$ cat src/rtl/reg_file_pkg.sv
// reg_file_param shared types and constants.
// Default reset image and the system register map.
package reg_file_pkg;

  localparam logic [31:0] RST_DEF = 32'h2081_0000;

  localparam int REG_ALU_A     = 0;
  localparam int REG_ALU_B     = 1;
  localparam int REG_UART_CFG  = 2;
  localparam int REG_DIV_RATIO = 3;

  typedef enum logic [1:0] {
    ACC_IDLE,
    ACC_WR,
    ACC_RD,
    ACC_ILLEGAL
  } acc_t;

endpackage

$ cat src/rtl/reg_file_if.sv
// Register file bus: request side plus read/err/export returns.
// Master drives requests, slave is the register file.
interface reg_file_if #(
  parameter int WIDTH      = 8,
  parameter int ADDR       = 4,
  parameter int NUM_EXPORT = 4
);
  logic                        WrEn;
  logic                        RdEn;
  logic [ADDR-1:0]             Address;
  logic [WIDTH-1:0]            WrData;
  logic [WIDTH-1:0]            RdData;
  logic                        RdData_Valid;
  logic                        Err;
  logic [NUM_EXPORT*WIDTH-1:0] CfgOut;

  modport master (
    output WrEn, RdEn, Address, WrData,
    input  RdData, RdData_Valid, Err, CfgOut
  );

  modport slave (
    input  WrEn, RdEn, Address, WrData,
    output RdData, RdData_Valid, Err, CfgOut
  );
endinterface

$ cat src/rtl/reg_file_rd_pipe.sv
// Read response pipeline, one or two stages.
// Write/illegal errors bypass the read latency.
module reg_file_rd_pipe #(
  parameter int WIDTH  = 8,
  parameter int RD_LAT = 1
) (
  input  logic             CLK,
  input  logic             RST,
  input  logic             rd_req,
  input  logic [WIDTH-1:0] rd_data,
  input  logic             rd_err,
  input  logic             imm_err,
  output logic [WIDTH-1:0] out_data,
  output logic             out_valid,
  output logic             out_err
);
  logic             v1;
  logic             e1;
  logic             ie;
  logic [WIDTH-1:0] d1;
  logic             ve;
  logic             ee;

  // First stage: data held between reads
  always_ff @(posedge CLK or negedge RST) begin
    if (!RST) begin
      v1 <= 1'b0;
      e1 <= 1'b0;
      ie <= 1'b0;
      d1 <= '0;
    end else begin
      v1 <= rd_req;
      e1 <= rd_err;
      ie <= imm_err;
      if (rd_req) d1 <= rd_data;
    end
  end

  if (RD_LAT == 2) begin : g_lat2
    logic             v2;
    logic             e2;
    logic [WIDTH-1:0] d2;

    // Extra stage keeps responses in order
    always_ff @(posedge CLK or negedge RST) begin
      if (!RST) begin
        v2 <= 1'b0;
        e2 <= 1'b0;
        d2 <= '0;
      end else begin
        v2 <= v1;
        e2 <= e1;
        if (v1) d2 <= d1;
      end
    end

    assign out_data = d2;
    assign ve       = v2;
    assign ee       = e2;
  end else begin : g_lat1
    assign out_data = d1;
    assign ve       = v1;
    assign ee       = e1;
  end

  assign out_valid = ve;
  assign out_err   = ee | ie;
endmodule

$ cat src/rtl/reg_file_param.sv
// Parametrised config/status register file.
// Storage, decode and masks; reads go via rd_pipe.
module reg_file_param
  import reg_file_pkg::*;
#(
  parameter int                     WIDTH      = 8,
  parameter int                     DEPTH      = 16,
  parameter int                     ADDR       = 4,
  parameter logic [DEPTH*WIDTH-1:0] RST_VALS   = (DEPTH*WIDTH)'(RST_DEF),
  parameter logic [DEPTH-1:0]       RO_MASK    = '0,
  parameter logic [DEPTH-1:0]       COR_MASK   = '0,
  parameter int                     RD_LAT     = 1,
  parameter int                     NUM_EXPORT = 4
) (
  input  logic      CLK,
  input  logic      RST,
  reg_file_if.slave bus
);
  logic [WIDTH-1:0] mem [DEPTH];
  logic [WIDTH-1:0] rv  [DEPTH];
  acc_t             acc;
  logic             in_range;
  logic [ADDR-1:0]  idx;
  logic             wr_ok;
  logic             rd_req;
  logic             rd_clr;
  logic             rd_err;
  logic             imm_err;
  logic [WIDTH-1:0] rd_val;

  for (genvar g = 0; g < DEPTH; g++) begin : g_rv
    assign rv[g] = RST_VALS[g*WIDTH +: WIDTH];
  end

  // Classify the request on the bus
  always_comb begin
    acc = ACC_IDLE;
    unique case (1'b1)
      bus.WrEn && bus.RdEn:  acc = ACC_ILLEGAL;
      bus.WrEn && !bus.RdEn: acc = ACC_WR;
      bus.RdEn && !bus.WrEn: acc = ACC_RD;
      default:               acc = ACC_IDLE;
    endcase
  end

  assign in_range = {1'b0, bus.Address} < (ADDR+1)'(DEPTH);
  assign idx      = in_range ? bus.Address : '0;
  assign wr_ok    = (acc == ACC_WR) && in_range && !RO_MASK[idx];
  assign rd_req   = (acc == ACC_RD);
  assign rd_clr   = rd_req && in_range && COR_MASK[idx];
  assign rd_err   = rd_req && !in_range;
  assign imm_err  = (acc == ACC_ILLEGAL) || ((acc == ACC_WR) && !wr_ok);
  assign rd_val   = in_range ? mem[idx] : '0;

  // Storage: write, or clear-on-read back to reset image
  always_ff @(posedge CLK or negedge RST) begin
    if (!RST) begin
      for (int i = 0; i < DEPTH; i++) mem[i] <= rv[i];
    end else if (wr_ok) begin
      mem[idx] <= bus.WrData;
    end else if (rd_clr) begin
      mem[idx] <= rv[idx];
    end
  end

  for (genvar g = 0; g < NUM_EXPORT; g++) begin : g_exp
    assign bus.CfgOut[g*WIDTH +: WIDTH] = mem[g];
  end

  reg_file_rd_pipe #(
    .WIDTH  (WIDTH),
    .RD_LAT (RD_LAT)
  ) u_rd_pipe (
    .CLK       (CLK),
    .RST       (RST),
    .rd_req    (rd_req),
    .rd_data   (rd_val),
    .rd_err    (rd_err),
    .imm_err   (imm_err),
    .out_data  (bus.RdData),
    .out_valid (bus.RdData_Valid),
    .out_err   (bus.Err)
  );
endmodule

$ cat src/flat_wrapper.sv
// flat-port wrapper written by rule: the top's interface ports become plain ports
module reg_file_param_flat import reg_file_pkg::*;
#(
  parameter int                     WIDTH      = 8,
  parameter int                     DEPTH      = 16,
  parameter int                     ADDR       = 4,
  parameter logic [DEPTH*WIDTH-1:0] RST_VALS   = (DEPTH*WIDTH)'(RST_DEF),
  parameter logic [DEPTH-1:0]       RO_MASK    = '0,
  parameter logic [DEPTH-1:0]       COR_MASK   = '0,
  parameter int                     RD_LAT     = 1,
  parameter int                     NUM_EXPORT = 4
)
  (CLK, RST, bus_WrEn, bus_RdEn, bus_Address, bus_WrData, bus_RdData, bus_RdData_Valid, bus_Err, bus_CfgOut);
  reg_file_if #(.WIDTH(WIDTH), .ADDR(ADDR), .NUM_EXPORT(NUM_EXPORT)) bus_i ();
  input  logic CLK;
  input  logic RST;
  input wire logic [$bits(bus_i.WrEn)-1:0] bus_WrEn;
  input wire logic [$bits(bus_i.RdEn)-1:0] bus_RdEn;
  input wire logic [$bits(bus_i.Address)-1:0] bus_Address;
  input wire logic [$bits(bus_i.WrData)-1:0] bus_WrData;
  output wire logic [$bits(bus_i.RdData)-1:0] bus_RdData;
  output wire logic [$bits(bus_i.RdData_Valid)-1:0] bus_RdData_Valid;
  output wire logic [$bits(bus_i.Err)-1:0] bus_Err;
  output wire logic [$bits(bus_i.CfgOut)-1:0] bus_CfgOut;
  assign bus_i.WrEn = bus_WrEn;
  assign bus_i.RdEn = bus_RdEn;
  assign bus_i.Address = bus_Address;
  assign bus_i.WrData = bus_WrData;
  assign bus_RdData = bus_i.RdData;
  assign bus_RdData_Valid = bus_i.RdData_Valid;
  assign bus_Err = bus_i.Err;
  assign bus_CfgOut = bus_i.CfgOut;
  reg_file_param #(.WIDTH(WIDTH), .DEPTH(DEPTH), .ADDR(ADDR), .RST_VALS(RST_VALS), .RO_MASK(RO_MASK), .COR_MASK(COR_MASK), .RD_LAT(RD_LAT), .NUM_EXPORT(NUM_EXPORT)) u_core (.CLK(CLK), .RST(RST), .bus(bus_i));
endmodule
$ cat config.mk
export PLATFORM = asap7
export DESIGN_NAME = reg_file_param_flat
export DESIGN_NICKNAME = d
export VERILOG_FILES = /design/src/rtl/reg_file_pkg.sv /design/src/rtl/reg_file_if.sv /design/src/rtl/reg_file_rd_pipe.sv /design/src/rtl/reg_file_param.sv /design/src/flat_wrapper.sv
export SDC_FILE = /design/constraint.sdc
export NUM_CORES = 1
export LEC_CHECK = 0
export ABC_AREA = 1
export BUFFER_PORTS_ARGS = -buffer_cell BUFx4_ASAP7_75t_R
export CORE_MARGIN = 1
export CORE_UTILIZATION = 50
export CORNER = BC
export DETAILED_ROUTE_END_ITERATION = 7
export PLACE_DENSITY = 0.78
export RECOVER_POWER = 25
export SLEW_MARGIN = 20
export SYNTH_ARGS = -nofsm -noshare
export SYNTH_HDL_FRONTEND = slang
export SYNTH_HIERARCHICAL = 1
export SYNTH_MINIMUM_KEEP_SIZE = 0
export SYNTH_SLANG_ARGS = --single-unit
$ cat constraint.sdc
# times in ps, capacitances in fF
create_clock -name CLK -period 181 [get_ports CLK]
set_clock_uncertainty 5 [all_clocks]
set_input_delay 0 -clock CLK [delete_from_list [all_inputs] [get_ports CLK]]
set_output_delay 0 -clock CLK [all_outputs]
set_load 10 [all_outputs]
# --- Yosys cells after proc, flatten, opt, wreduce, memory -nomap -nowiden ---
# Memories as Yosys holds them, arrays and structs flattened.
# Index checks and enable logic that the tools add are counted.
totals:
  in_bits: 16
  mem_count: 2
  register_bits: 138
  out_inout_bits: 42
  wordCells: 54
  rom_bits: 144
memory_table:
  columns: ["name", "words", "word_bits", "rd", "rd_ports_with_merged_regs", "write_ports", "line_no", "text"]
  rows:
  - ["(name not given)", 16, 8, 1, 0, 0, "reg_file_param.sv:62", "mem[idx] <= rv[idx];"]
  - ["(name not given)", 16, 1, 1, 0, 0, "reg_file_param.sv:48", "assign wr_ok = (acc == ACC_WR) && in_range && !RO_MASK[idx];"]
op_classes:
  mux: 13
  reduce_logical: 13
  order_cmp: 3
  eq_ne: 3
  bitwise_logic: 1
op_table:
  columns: ["operator", "count"]
  rows:
  - ["$bwmux W128", 2]
  - ["$mux W128", 2]
  - ["$mux W8", 5]
  - ["$bmux W8 S4", 1]
  - ["$demux W8 S4", 1]
  - ["$logic_and A1 B1 Y1", 7]
  - ["$pmux W2 S3", 1]
  - ["$ge A5 B5 Y1 const B", 1]
  - ["$lt A4 B5 Y1 const B", 1]
  - ["$lt A5 B1 Y1 const B", 1]
  - ["$not A4 Y5", 1]
  - ["$eq A2 B2 Y1 const B", 2]
  - ["$logic_not A1 Y1", 4]
  - ["$eq A2 B1 Y1 const B", 1]
  - ["$reduce_bool A2 Y1", 1]
  - ["$logic_or A1 B1 Y1", 1]
  - ["$mux W1", 1]

# --- Longest topological paths before layout ---
# Gate-level depths: netlist (run 1).
depth:
  ltp_word: 8
  mapped_depth: 11
  mapped_depth_nobuf: 8

# --- Cells and area by module ---
# The synthesis (run 1) kept the hierarchy.
modules_own_cells:
  columns: ["module", "area_per_inst_um2", "cells_each", "seq_area_each_um2", "n_inst"]
  rows:
  - ["reg_file_param", 111.202, 796, 48.522, 1]
  - ["reg_file_rd_pipe", 6.853, 40, 4.170, 1]

# --- Worst setup path before layout (run 1) ---
# Ideal clock, no wire load.
synth_timing:
  kind: "input to register"
  startpoint: "in bus_Address[0]"
  endpoint: "reg u_core.u_rd_pipe.d1[3] (netlist: u_core/u_rd_pipe/out_data[3])"
  required_ps: 160.7
  stages: 11
  setup_time_ps: 15.3
  arrival_time_ps: 130.7
  setup_slack_ps: 30.1
  n_path_buf: 3
  cell_sequence: "BUFx4f INVx2 BUFx4f BUFx3 NOR2x1 OAI21x1 AOI21x1 NOR2x1 NAND2x1 NAND2x2 OAI21x1"
synth_via:
  elab_chain_cells: 4
synth_lines:
  columns: ["item", "line_no", "text"]
  rows:
  - ["from (decl)", "flat_wrapper.sv:19", "input wire logic [$bits(bus_i.Address)-1:0] bus_Address;"]
  - ["$not A4 Y5 (not written as such)", "reg_file_param.sv:53", "assign rd_val = in_range ? mem[idx] : '0;"]
  - ["$bmux W8 S4", "reg_file_param.sv:53", null]
  - ["$mux W8 (not written as such) (2 in series)", "reg_file_param.sv:53", null]
  - ["named net u_core.rd_val[3]", "reg_file_param.sv:29", "logic [WIDTH-1:0] rd_val;"]
  - ["to (signal assigned)", "reg_file_rd_pipe.sv:35", "if (rd_req) d1 <= rd_data;"]
  - ["to (decl)", "reg_file_rd_pipe.sv:20", "logic [WIDTH-1:0] d1;"]
# The timed path passes the listed nets, and every way through them passes these cells. The select of a mux whose other input is x is not followed.
# A chain may end at the register's enable or synchronous reset.

# --- Worst setup path after layout (run 1) ---
layout_timing:
  startpoint: "reg u_core.mem, in the netlist u_core/bus.CfgOut[0]"
  endpoint: "out bus_CfgOut[0]"
layout_rtl:
  columns: ["item", "line_no", "text"]
  rows:
  - ["from (decl)", "reg_file_param.sv:19", "logic [WIDTH-1:0] mem [DEPTH];"]
  - ["from (signal, indexed assignment)", "reg_file_param.sv:60", "mem[idx] <= bus.WrData;"]
  - ["from (signal, indexed assignment)", "reg_file_param.sv:62", null]
  - ["to (decl)", "flat_wrapper.sv:24", "output wire logic [$bits(bus_i.CfgOut)-1:0] bus_CfgOut;"]
# No word-level cell between the ends.

==> impl_results.md, run 1 <==
- Final net count: 1068
- Cells on worst reg2reg path: 7
- Vias in the first global route: 7275
- Cts hold-fix bufs: 53
- Total power: 3890 uW
- Critical path peak fanout: 2
- Reg2Reg Setup Slack: 29 ps
- RR Startpoint: u_core/bus.CfgOut[19]
- Post_cts resized: 0
- RSZ-0062 raised after global routing: false
- Seq/Total Area, Yosys: 44.6%
- H-tree depth: 4
- Most common cell after layout, fill and taps aside: NOR2x1
- PwrDens: 28300 mW/mm2
- Post-DP HPWL: 1700 um
- Share of flip-flops with an asynchronous set or reset: 100%
- Ant diodes: 0
- CTS buffer count: 17
- Clk sink count: 139
- GPL Wtd Cong: 0.565
- Crit path time final: 160 ps
- Final Setup Violations: 0
- Flop pwr share: 40.0%
- Max-Cap Viols: 0
- M4 routed WL: 254 um
- Clock-pin transition on the worst setup and hold timing paths: 13 ps
- Cells after Synth: 836
- Status: completed
- Critical Path RT: 176 ps
- Final Hold Viols: 0
- Post-route ant nets: 0
- CP peak stage delay: 45 ps
- Post-CTS Setup Inserts: 0
- Final Non-Filler Cells: 1177
- M3 wire len: 1270 um
- Finished Cell Area: 138 um2
- Initial core utilization: 50.9%
- Hold Crit Class: in -> async
- Bufs and invs on worst path: 2
- Reg2Reg Capture Point: u_core/u_rd_pipe/out_data[3]
- CTS tree: done
- Num ports: 58
- Die area: 302 um2
- Synth Register Bits: 139
- Root buffer cell: BUFx4
- Dominant synthesized flop cell: DFFASRHQNx1
- Tcrit/Tclk final: 88.5%
- Sw frac: 36.5%
- Placeable core region: 232 um2
- Area grow syn2layout: 16.6%
- Drt first pass iters: 3
- Global route overflow: 0
- Post-layout util: 59.4%
- Total number of vias: 7902
- Delay-heaviest family, CP: flip-flops
- Net Sw Power: 1420 uW
- Largest net degree at the start of global routing: 38
- DRC: 0
- TNS Setup: 0 ps
- Worst path slowest cell: DFFASRHQNx1
- Share of layout cells above drive strength 1: 23.7%
- CTS max path bufs: 2
- Via/cell ratio: 6.71
- DRT Wirelength: 2420 um
- Rel. slew slack: 50.9%
- Fin. max-slew vios: 0
- Wire per inst: 2.06 um
- Synth Area per Inst: 0.141 um2
- CP endpoint kind: primary output
- Worst Tran Pin Value: 157 ps
- Crit path cell chain: INVx1 -> BUFx4
- Most frequent cells in the layout: 188 x NOR2x1, 139 x DFFASRHQNx1, 139 x TIEHIx1
- Clock latency on the worst-skew pair: 65 ps
- Die Height: 17.4 um
- Startpoint class of the critical path: register
- Arrival @ worst endpoint: 155 ps
- Clk pwr share: 29.6%
- Wire length on M2: 851 um
- Port Buf Inserts: 57
- WS Path Type: reg -> out
- Post-placement cell count: 1092
- First-pass GRT wire length: 3790 um
- All-layer global routing usage: 10.0%
- Dpl cell area: 129 um2
- Site row count: 56
- Leak: 0.0665 uW
- Fmax: 6240 MHz
- P_int: 2470 uW
- Count of cell types in the netlist: 26
- Cell Area, Synth: 118 um2
- Detailed Route Iter0 Violations: 110
- Die Wd: 17.4 um
- Logic pwr share: 30.4%
- Synthesis Warnings: 34
- Worst ir drop on vdd: 0.00998 V
## cell families (layout without fill, tap and decap cells)
logic type	after synthesis	in the layout	synth area share [%]
AND/OR/NAND/NOR	313	313	24.4
flip-flops	139	139	44.6
buffers and inverters	141	233	8.77
AO/OA/AOI/OAI	240	240	22.1
other	3	140	0.111
## metrics by stage
| stage | hold WS [ps] | setup WS, ps |
|---|---|---|
| floorplan | -30.8 | 30.1 |
| global placement | 10.6 | 11.7 |
| detailed placement | 9.30 | 11.3 |
| CTS | 1.10 | 22.0 |
| global route | 0.492 | 15.9 |
| finish | 0.912 | 20.8 |
## per-layer routing
| metal | global-route usage (%) | vias to the layer above | share of wire [%] |
|---|---|---|---|
| M6 | 0 | 0 | 0 |
| M4 | 2.32 | 59 | 10 |
| M3 | 21.4 | 492 | 53 |
| M1 | - | 2909 | - |
| M5 | 2.07 | 0 | 1.7 |
| M2 | 23.0 | 4442 | 35 |
| M7 | 0 | - | 0 |
## cell usage after synthesis, types with 3 or more instances
cell         count  share of area, %
AND2x4           5              0.62
AO21x1          42               3.1
AO21x2           6              0.52
AOI21x1         32               3.2
BUFx2           48               3.0
BUFx3           14               1.0
BUFx4f           6              0.59
BUFx6f          11               1.4
DFFASRHQNx1    139                45
INVx1           52               1.9
INVx4            3              0.22
NAND2x1         98               7.3
NAND2x2         15               1.9
NOR2x1         188                14
NOR2x2           4              0.49
OA21x2          40               3.5
OAI21x1        120                12
## flip-flops by register name, indices dropped and copies added (netlist names)
signal                      flops
u_core/u_rd_pipe/out_valid      1
u_core/u_rd_pipe/out_data       8
u_core/u_rd_pipe/e1             1
u_core/mem                     96
u_core/u_rd_pipe/ie             1
u_core/bus.CfgOut              32
## worst max-delay path by stage
stage / startpoint / endpoint / slack (ps) / cells past startpoint
floorplan: bus_Address[0] / u_core/u_rd_pipe/out_data[3] / 30 / 11
global placement: bus_Address[0] / u_core/bus.CfgOut[14] / 12 / 7
detailed placement: bus_Address[0] / u_core/bus.CfgOut[14] / 11 / 7
CTS: u_core/bus.CfgOut[0] / bus_CfgOut[0] / 22 / 2
global route: u_core/bus.CfgOut[2] / bus_CfgOut[2] / 16 / 2
finish: u_core/bus.CfgOut[0] / bus_CfgOut[0] / 21 / 2
## tightest hold or removal path, stage by stage
cell and delay (ps):
BUFx2 10, BUFx2 11, BUFx2 11, BUFx4 16, BUFx2 46
## layout make-up
class                      instances  area [um2]
clock buffer                      21        3.92
clock inverter                    11        1.02
fill                            1213        94.2
inverter                          59        2.83
multi-input combinational        553        54.9
sequential                       139        52.7
tap                              112        3.27
tie                              140        6.12
timing repair buffer             142        13.0
## power by group through the flow
stage          Clock (uW)  Sequential, uW  Combinational, uW
4_1_cts              1150            1560               1190
2_1_floorplan           0            1550                980
6_report             1150            1560               1180
3_3_place_gp            0            1570               1140
3_5_place_dp            0            1570               1150
5_1_grt              1190            1570               1230
(Power assumes the default switching activity.)
==> run 2, diff against run 1 <==
Settings changed: CORE_MARGIN 1 to 1.2, CORE_UTILIZATION 50 to 54, PLACE_DENSITY 0.78 to 0.82.
==> impl_results.md, run 2 (synthesized netlist as in run 1, its figures left out) <==
- TNS Setup: 0 ps (unchanged)
- Largest Register: u_core/mem (unchanged)
- Clk sink count: 139 (unchanged)
- Reg2Reg Setup Slack: 30 ps (was 29 ps)
- Num ports: 58 (unchanged)
- Die area: 295 um2 (was 302 um2)
- Area grow syn2layout: 16.5% (was 16.6%)
- FF+latch area: 52.7 um2 (unchanged)
- Arrival @ worst endpoint: 201 ps (was 155 ps)
- Final net count: 1065 (was 1068)
- Total number of vias: 8128 (was 7902)
- Finished Cell Area: 138 um2 (about the same)
- PwrDens: 28300 mW/mm2 (about the same)
- Fin. max-slew vios: 0 (unchanged)
- M4 routed WL: 344 um (was 254 um)
- Leak: 0.0661 uW (was 0.0665 uW)
- WS Path Type: in -> reg (was reg -> out)
- Logic pwr share: 30.5% (was 30.4%)
- Clk pwr share: 29.4% (was 29.6%)
- Flop pwr share: 40.1% (was 40.0%)
- Via/cell ratio: 6.95 (was 6.71)
- DRT Wirelength: 2610 um (was 2420 um)
- Die Wd: 17.2 um (was 17.4 um)
- Vias in the first global route: 7415 (was 7275)
- RR Startpoint: u_core/mem[46] (was u_core/bus.CfgOut[19])
- Sw frac: 37.6% (was 36.5%)
- Rel. slew slack: 58.4% (was 50.9%)
- Cells on worst reg2reg path: 7 (unchanged)
- Fmax: 6240 MHz (about the same)
- Worst Tran Pin Value: 133 ps (was 157 ps)
- CTS tree: done (unchanged)
- Max-Cap Viols: 0 (unchanged)
- Critical Path RT: 222 ps (was 176 ps)
- Post_cts resized: 0 (unchanged)
- Initial core utilization: 54.9% (was 50.9%)
- Clock-pin transition on the worst setup and hold timing paths: 13 ps (about the same)
- Startpoint class of the critical path: primary input (was register)
- M3 wire len: 1350 um (was 1270 um)
- Critical path peak fanout: 10 (was 2)
- DRC: 0 (unchanged)
- Wire length on M2: 871 um (was 851 um)
- Post-route ant nets: 0 (unchanged)
- P_int: 2430 uW (was 2470 uW)
- Die Height: 17.2 um (was 17.4 um)
- Wire per inst: 2.23 um (was 2.06 um)
- H-tree depth: 4 (unchanged)
- Hold Path End: u_core/u_rd_pipe/ie
- Site row count: 54 (was 56)
- Clock latency on the worst-skew pair: 65 ps (about the same)
- Final Setup Violations: 0 (unchanged)
- CTS buffer count: 17 (unchanged)
- Worst ir drop on vdd: 0.0101 V (was 0.00998 V)
- Slack of the critical path: 20.7 ps (was 20.8 ps)
- Largest net degree at the start of global routing: 39 (was 38)
- Hold Crit Class: in -> reg (was in -> async)
- RSZ-0062 raised after global routing: false (unchanged)
- Post-DP HPWL: 1770 um (was 1700 um)
- Crit path time final: 160 ps (about the same)
- Max reg flops: 96 (unchanged)
- Most common cell after layout, fill and taps aside: NOR2x1 (unchanged)
- Share of layout cells above drive strength 1: 23.4% (was 23.7%)
- # fillers: 1056 (was 1213)
- Net Sw Power: 1460 uW (was 1420 uW)
- Tcrit/Tclk final: 88.6% (was 88.5%)
- CTS max path bufs: 2 (unchanged)
- Status: completed (unchanged)
- Min-Delay Path Depth: 6
- All-layer global routing usage: 10.9% (was 10.0%)
- CP endpoint kind: register (was primary output)
- Detailed Route Iter0 Violations: 176 (was 110)
- Worst hold start: bus_WrEn
- Dpl cell area: 128 um2 (was 129 um2)
- Max layer used: M5 (unchanged)
- GPL Wtd Cong: 0.613 (was 0.565)
- Multi-input logic area: 54.9 um2 (unchanged)
- First-pass GRT wire length: 4060 um (was 3790 um)
- Total power: 3900 uW (was 3890 uW)
- Final Hold Viols: 0 (unchanged)
- Placeable core region: 215 um2 (was 232 um2)
- Pre-CTS WS: 13.7 ps (was 11.3 ps)
- Most frequent cells in the layout: 188 x NOR2x1, 139 x DFFASRHQNx1, 139 x TIEHIx1 (unchanged)
- Reg2Reg Capture Point: u_core/u_rd_pipe/out_data[6] (was u_core/u_rd_pipe/out_data[3])
- Ant diodes: 0 (unchanged)
- Port Buf Inserts: 57 (unchanged)
- Drt first pass iters: 4 (was 3)
- Global route overflow: 0 (unchanged)
- Root buffer cell: BUFx4 (unchanged)
==> run 2: changes by cell type in the layout (fill, tap and decap cells not counted) <==
cell / before / now
CKINVDCx5p33: 0 / 1
INVx3: 3 / 5
INVx4: 6 / 5
BUFx12: 1 / 0
CKINVDCx6p67: 0 / 1
BUFx3: 16 / 15
BUFx2: 61 / 59
BUFx6f: 10 / 8
==> run 2: power by group through the flow <==
stage                     clock [uW]  sequential (uW)  combinational (uW)
after detailed placement           0             1580                1140
after global routing            1180             1570                1230
after global placement             0             1580                1130
final                           1150             1560                1190
after floorplan                    0             1550                 980
after CTS                       1140             1560                1190
==> run 2: critical path, cell delays in order <==
cell and delay (ps):
BUFx2 10, BUFx2 12, BUFx2 12, BUFx4 17, BUFx2 15, INVx2 9, NAND2x2 16, NOR2x2 20
AND2x4 27, BUFx2 30, OAI21x1 12, BUFx2 14
==> run 2: final cells by class <==
cell class,instances,area share [%]
inverter,59,2.06
tie,140,4.45
multi-input combinational,553,39.9
timing repair buffer,139,9.16
clock buffer,18,2.58
clock inverter,14,1.27
sequential,139,38.3
tap,108,2.29
==> run 2: repair_timing <==
action	CTS	global route
setup buffers	0	0
endpoints found under the hold margin	274	0
hold buffers	55	0
==> run 2: worst max path at each step <==
stage | from | to | slack, ps | cells past startpoint
final | bus_RdEn | u_core/mem[55] | 21 | 12
after global routing | u_core/bus.CfgOut[7] | bus_CfgOut[7] | 16 | 2
after CTS | u_core/bus.CfgOut[30] | bus_CfgOut[30] | 21 | 2
after detailed placement | bus_Address[0] | u_core/u_rd_pipe/out_data[3] | 14 | 10
after global placement | bus_Address[0] | u_core/u_rd_pipe/out_data[3] | 13 | 10
after floorplan | bus_Address[0] | u_core/u_rd_pipe/out_data[3] | 30 | 11
==> run 2: per-layer routing <==
| metal | vias to the layer above | track usage (%) |
|---|---|---|
| M3 | 629 | 22.6 |
| M6 | 0 | 0 |
| M4 | 59 | 3.06 |
| M2 | 4537 | 25.4 |
| M1 | 2903 | - |
| M7 | - | 0 |
| M5 | 0 | 1.92 |
==> run 2: stage by stage <==
| stage | cells | util (%) | hold WS (ps) |
|---|---|---|---|
| 2_1_floorplan | 973 | - | -30.8 |
| 3_3_place_gp | 1083 | 59.8 | 11.6 |
| 3_5_place_dp | 1083 | 59.8 | 11.6 |
| 4_1_cts | 1170 | 64.1 | 1.17 |
| 5_1_grt | 1170 | 64.0 | 0.596 |
| 6_report | 1170 | 64.0 | 1.18 |
==> run 3, diff against run 2 <==
==> constraint.sdc (replaced) <==
# times in ps, capacitances in fF
create_clock -name CLK -period 181 [get_ports CLK]
set_clock_uncertainty 5 [all_clocks]
set_input_delay 18.1 -clock CLK [delete_from_list [all_inputs] [get_ports CLK]]
set_output_delay 18.1 -clock CLK [all_outputs]
set_load 10 [all_outputs]
==> impl_results.md, run 3 (synthesized netlist as in run 1, its figures left out) <==
- Largest Register: u_core/mem (unchanged)
- PwrDens: 28500 mW/mm2 (was 28300 mW/mm2)
- Die area: 295 um2 (unchanged)
- Initial core utilization: 54.9% (unchanged)
- Detailed Route Iter0 Violations: 105 (was 176)
- Port Buf Inserts: 57 (unchanged)
- Max reg flops: 96 (unchanged)
- Clock-pin transition on the worst setup and hold timing paths: 13 ps (about the same)
- Fmax: 5700 MHz (was 6240 MHz)
- Ant diodes: 0 (unchanged)
- Largest net degree at the start of global routing: 40 (was 39)
- CP endpoint kind: primary output (was register)
- GPL Wtd Cong: 0.583 (was 0.613)
- Wire per inst: 2.18 um (was 2.23 um)
- Final hold slack: 4.17 ps (was 1.18 ps)
- WS Path Type: reg -> out (was in -> reg)
- CTS buffer count: 17 (unchanged)
- Max-Cap Viols: 0 (unchanged)
- Post-route ant nets: 0 (unchanged)
- DRT Wirelength: 2550 um (was 2610 um)
- Critical Path RT: 158 ps (was 222 ps)
- Placeable core region: 215 um2 (unchanged)
- Final Non-Filler Cells: 1168 (was 1170)
- Worst ir drop on vdd: 0.00874 V (was 0.0101 V)
- RSZ-0062 raised after global routing: false (unchanged)
- Most frequent cells in the layout: 188 x NOR2x1, 139 x DFFASRHQNx1, 139 x TIEHIx1 (unchanged)
- Share of layout cells above drive strength 1: 23.3% (was 23.4%)
- Final net count: 1063 (was 1065)
- All-layer global routing usage: 10.6% (was 10.9%)
- Clk sink count: 139 (unchanged)
- Vias in the first global route: 7129 (was 7415)
- Num ports: 58 (unchanged)
- Global route overflow: 0 (unchanged)
- Critical path peak fanout: 2 (was 10)
- TNS Setup: 0 ps (unchanged)
- Fin. max-slew vios: 0 (unchanged)
- Site row count: 54 (unchanged)
- Total power: 3940 uW (was 3900 uW)
- CTS max path bufs: 2 (unchanged)
- Total number of vias: 8059 (was 8128)
- Leak: 0.0679 uW (was 0.0661 uW)
- Worst Tran Pin Value: 139 ps (was 133 ps)
- Drt first pass iters: 4 (unchanged)
- DRC: 0 (unchanged)
- Die Height: 17.2 um (unchanged)
- Status: completed (unchanged)
- Post-DP HPWL: 1790 um (was 1770 um)
- Post-placement cell count: 1088 (was 1083)
- CTS tree: done (unchanged)
- Area grow syn2layout: 17.3% (was 16.5%)
- Crit path time final: 176 ps (was 160 ps)
- Die Wd: 17.2 um (unchanged)
- Via/cell ratio: 6.90 (was 6.95)
- Tcrit/Tclk final: 97.0% (was 88.6%)
- Final Hold Viols: 0 (unchanged)
- Reg2Reg Setup Slack: 16 ps (was 30 ps)
- H-tree depth: 4 (unchanged)
- Startpoint class of the critical path: register (was primary input)
- Most common cell after layout, fill and taps aside: NOR2x1 (unchanged)
- Clock latency on the worst-skew pair: 66 ps (was 65 ps)
- Arrival @ worst endpoint: 152 ps (was 201 ps)
- First-pass GRT wire length: 3950 um (was 4060 um)
- Root buffer cell: BUFx4 (unchanged)
- Final Setup Violations: 0 (unchanged)
- Rel. slew slack: 56.5% (was 58.4%)
- Hold Crit Class: in -> reg (unchanged)
[run 3: cell count changes in the layout (fill, tap and decap cells not counted)]
| cell | previous run | this run |
|---|---|---|
| BUFx6f | 8 | 14 |
| CKINVDCx6p67 | 1 | 0 |
| INVx3 | 5 | 4 |
| BUFx8 | 1 | 2 |
| BUFx2 | 59 | 40 |
| BUFx12 | 0 | 1 |
| BUFx4f | 0 | 9 |
| BUFx24 | 0 | 1 |
| INVx5 | 7 | 5 |
| INVx4 | 5 | 6 |
| BUFx3 | 15 | 26 |
| BUFx4 | 58 | 49 |
[run 3: final cells by class]
class                           count  area [um2]
Clock buffer                       21        4.02
Fill cell                        1040        76.5
Timing Repair Buffer              137        13.5
Inverter                           59        2.83
Multi-Input combinational cell    553        54.9
Clock inverter                     11        1.21
Sequential cell                   139        52.7
Tap cell                          108        3.15
Tie cell                          140        6.12
[run 3: path summary, 6_finish.rpt]
check	start	endpoint	cells after the start
worst max-delay path	u_core/bus.CfgOut[14]	bus_CfgOut[14]	2
worst min-delay path	bus_WrEn	u_core/u_rd_pipe/out_valid	4
worst max register to register	u_core/bus.CfgOut[3]	u_core/u_rd_pipe/out_data[3]	8
worst min register to register	u_core/mem[45]	u_core/mem[45]	1
max in group asynchronous	RST	u_core/mem[92]	5
min in group asynchronous	RST	u_core/u_rd_pipe/out_valid	5
[run 3: critical path: stages, from the launching register on]
cell and delay [ps]:
DFFASRHQNx1 46, INVx1 13, BUFx4 27
[run 3: report_power, final]
part | internal (uW) | switching (uW)
combinational | 504 | 705
sequential | 1340 | 219
clock | 656 | 517
[run 3: metrics by stage]
step	setup slack (ps)	utilization [%]	area (um2)
floorplan	12.0	-	124
global placement	1.45	60.3	130
detailed placement	1.68	60.3	130
CTS	4.24	63.9	137
global route	0.442	64.4	138
finish	5.43	64.4	138
[run 3: layer usage]
metal	vias to the layer above	wire length, um	track usage (%)
M2	4533	862	25.5
M5	0	53	2.28
M4	62	328	2.82
M1	2899	-	-
M3	565	1310	21.5
M7	-	0	0
M6	0	0	0
[run 3: what timing repair did]
item                       CTS  global route
setup buffers                0            13
setup endpoints to repair    0            18
hold buffers                35             0
hold endpoints to repair   239             0
resized for setup            0             9
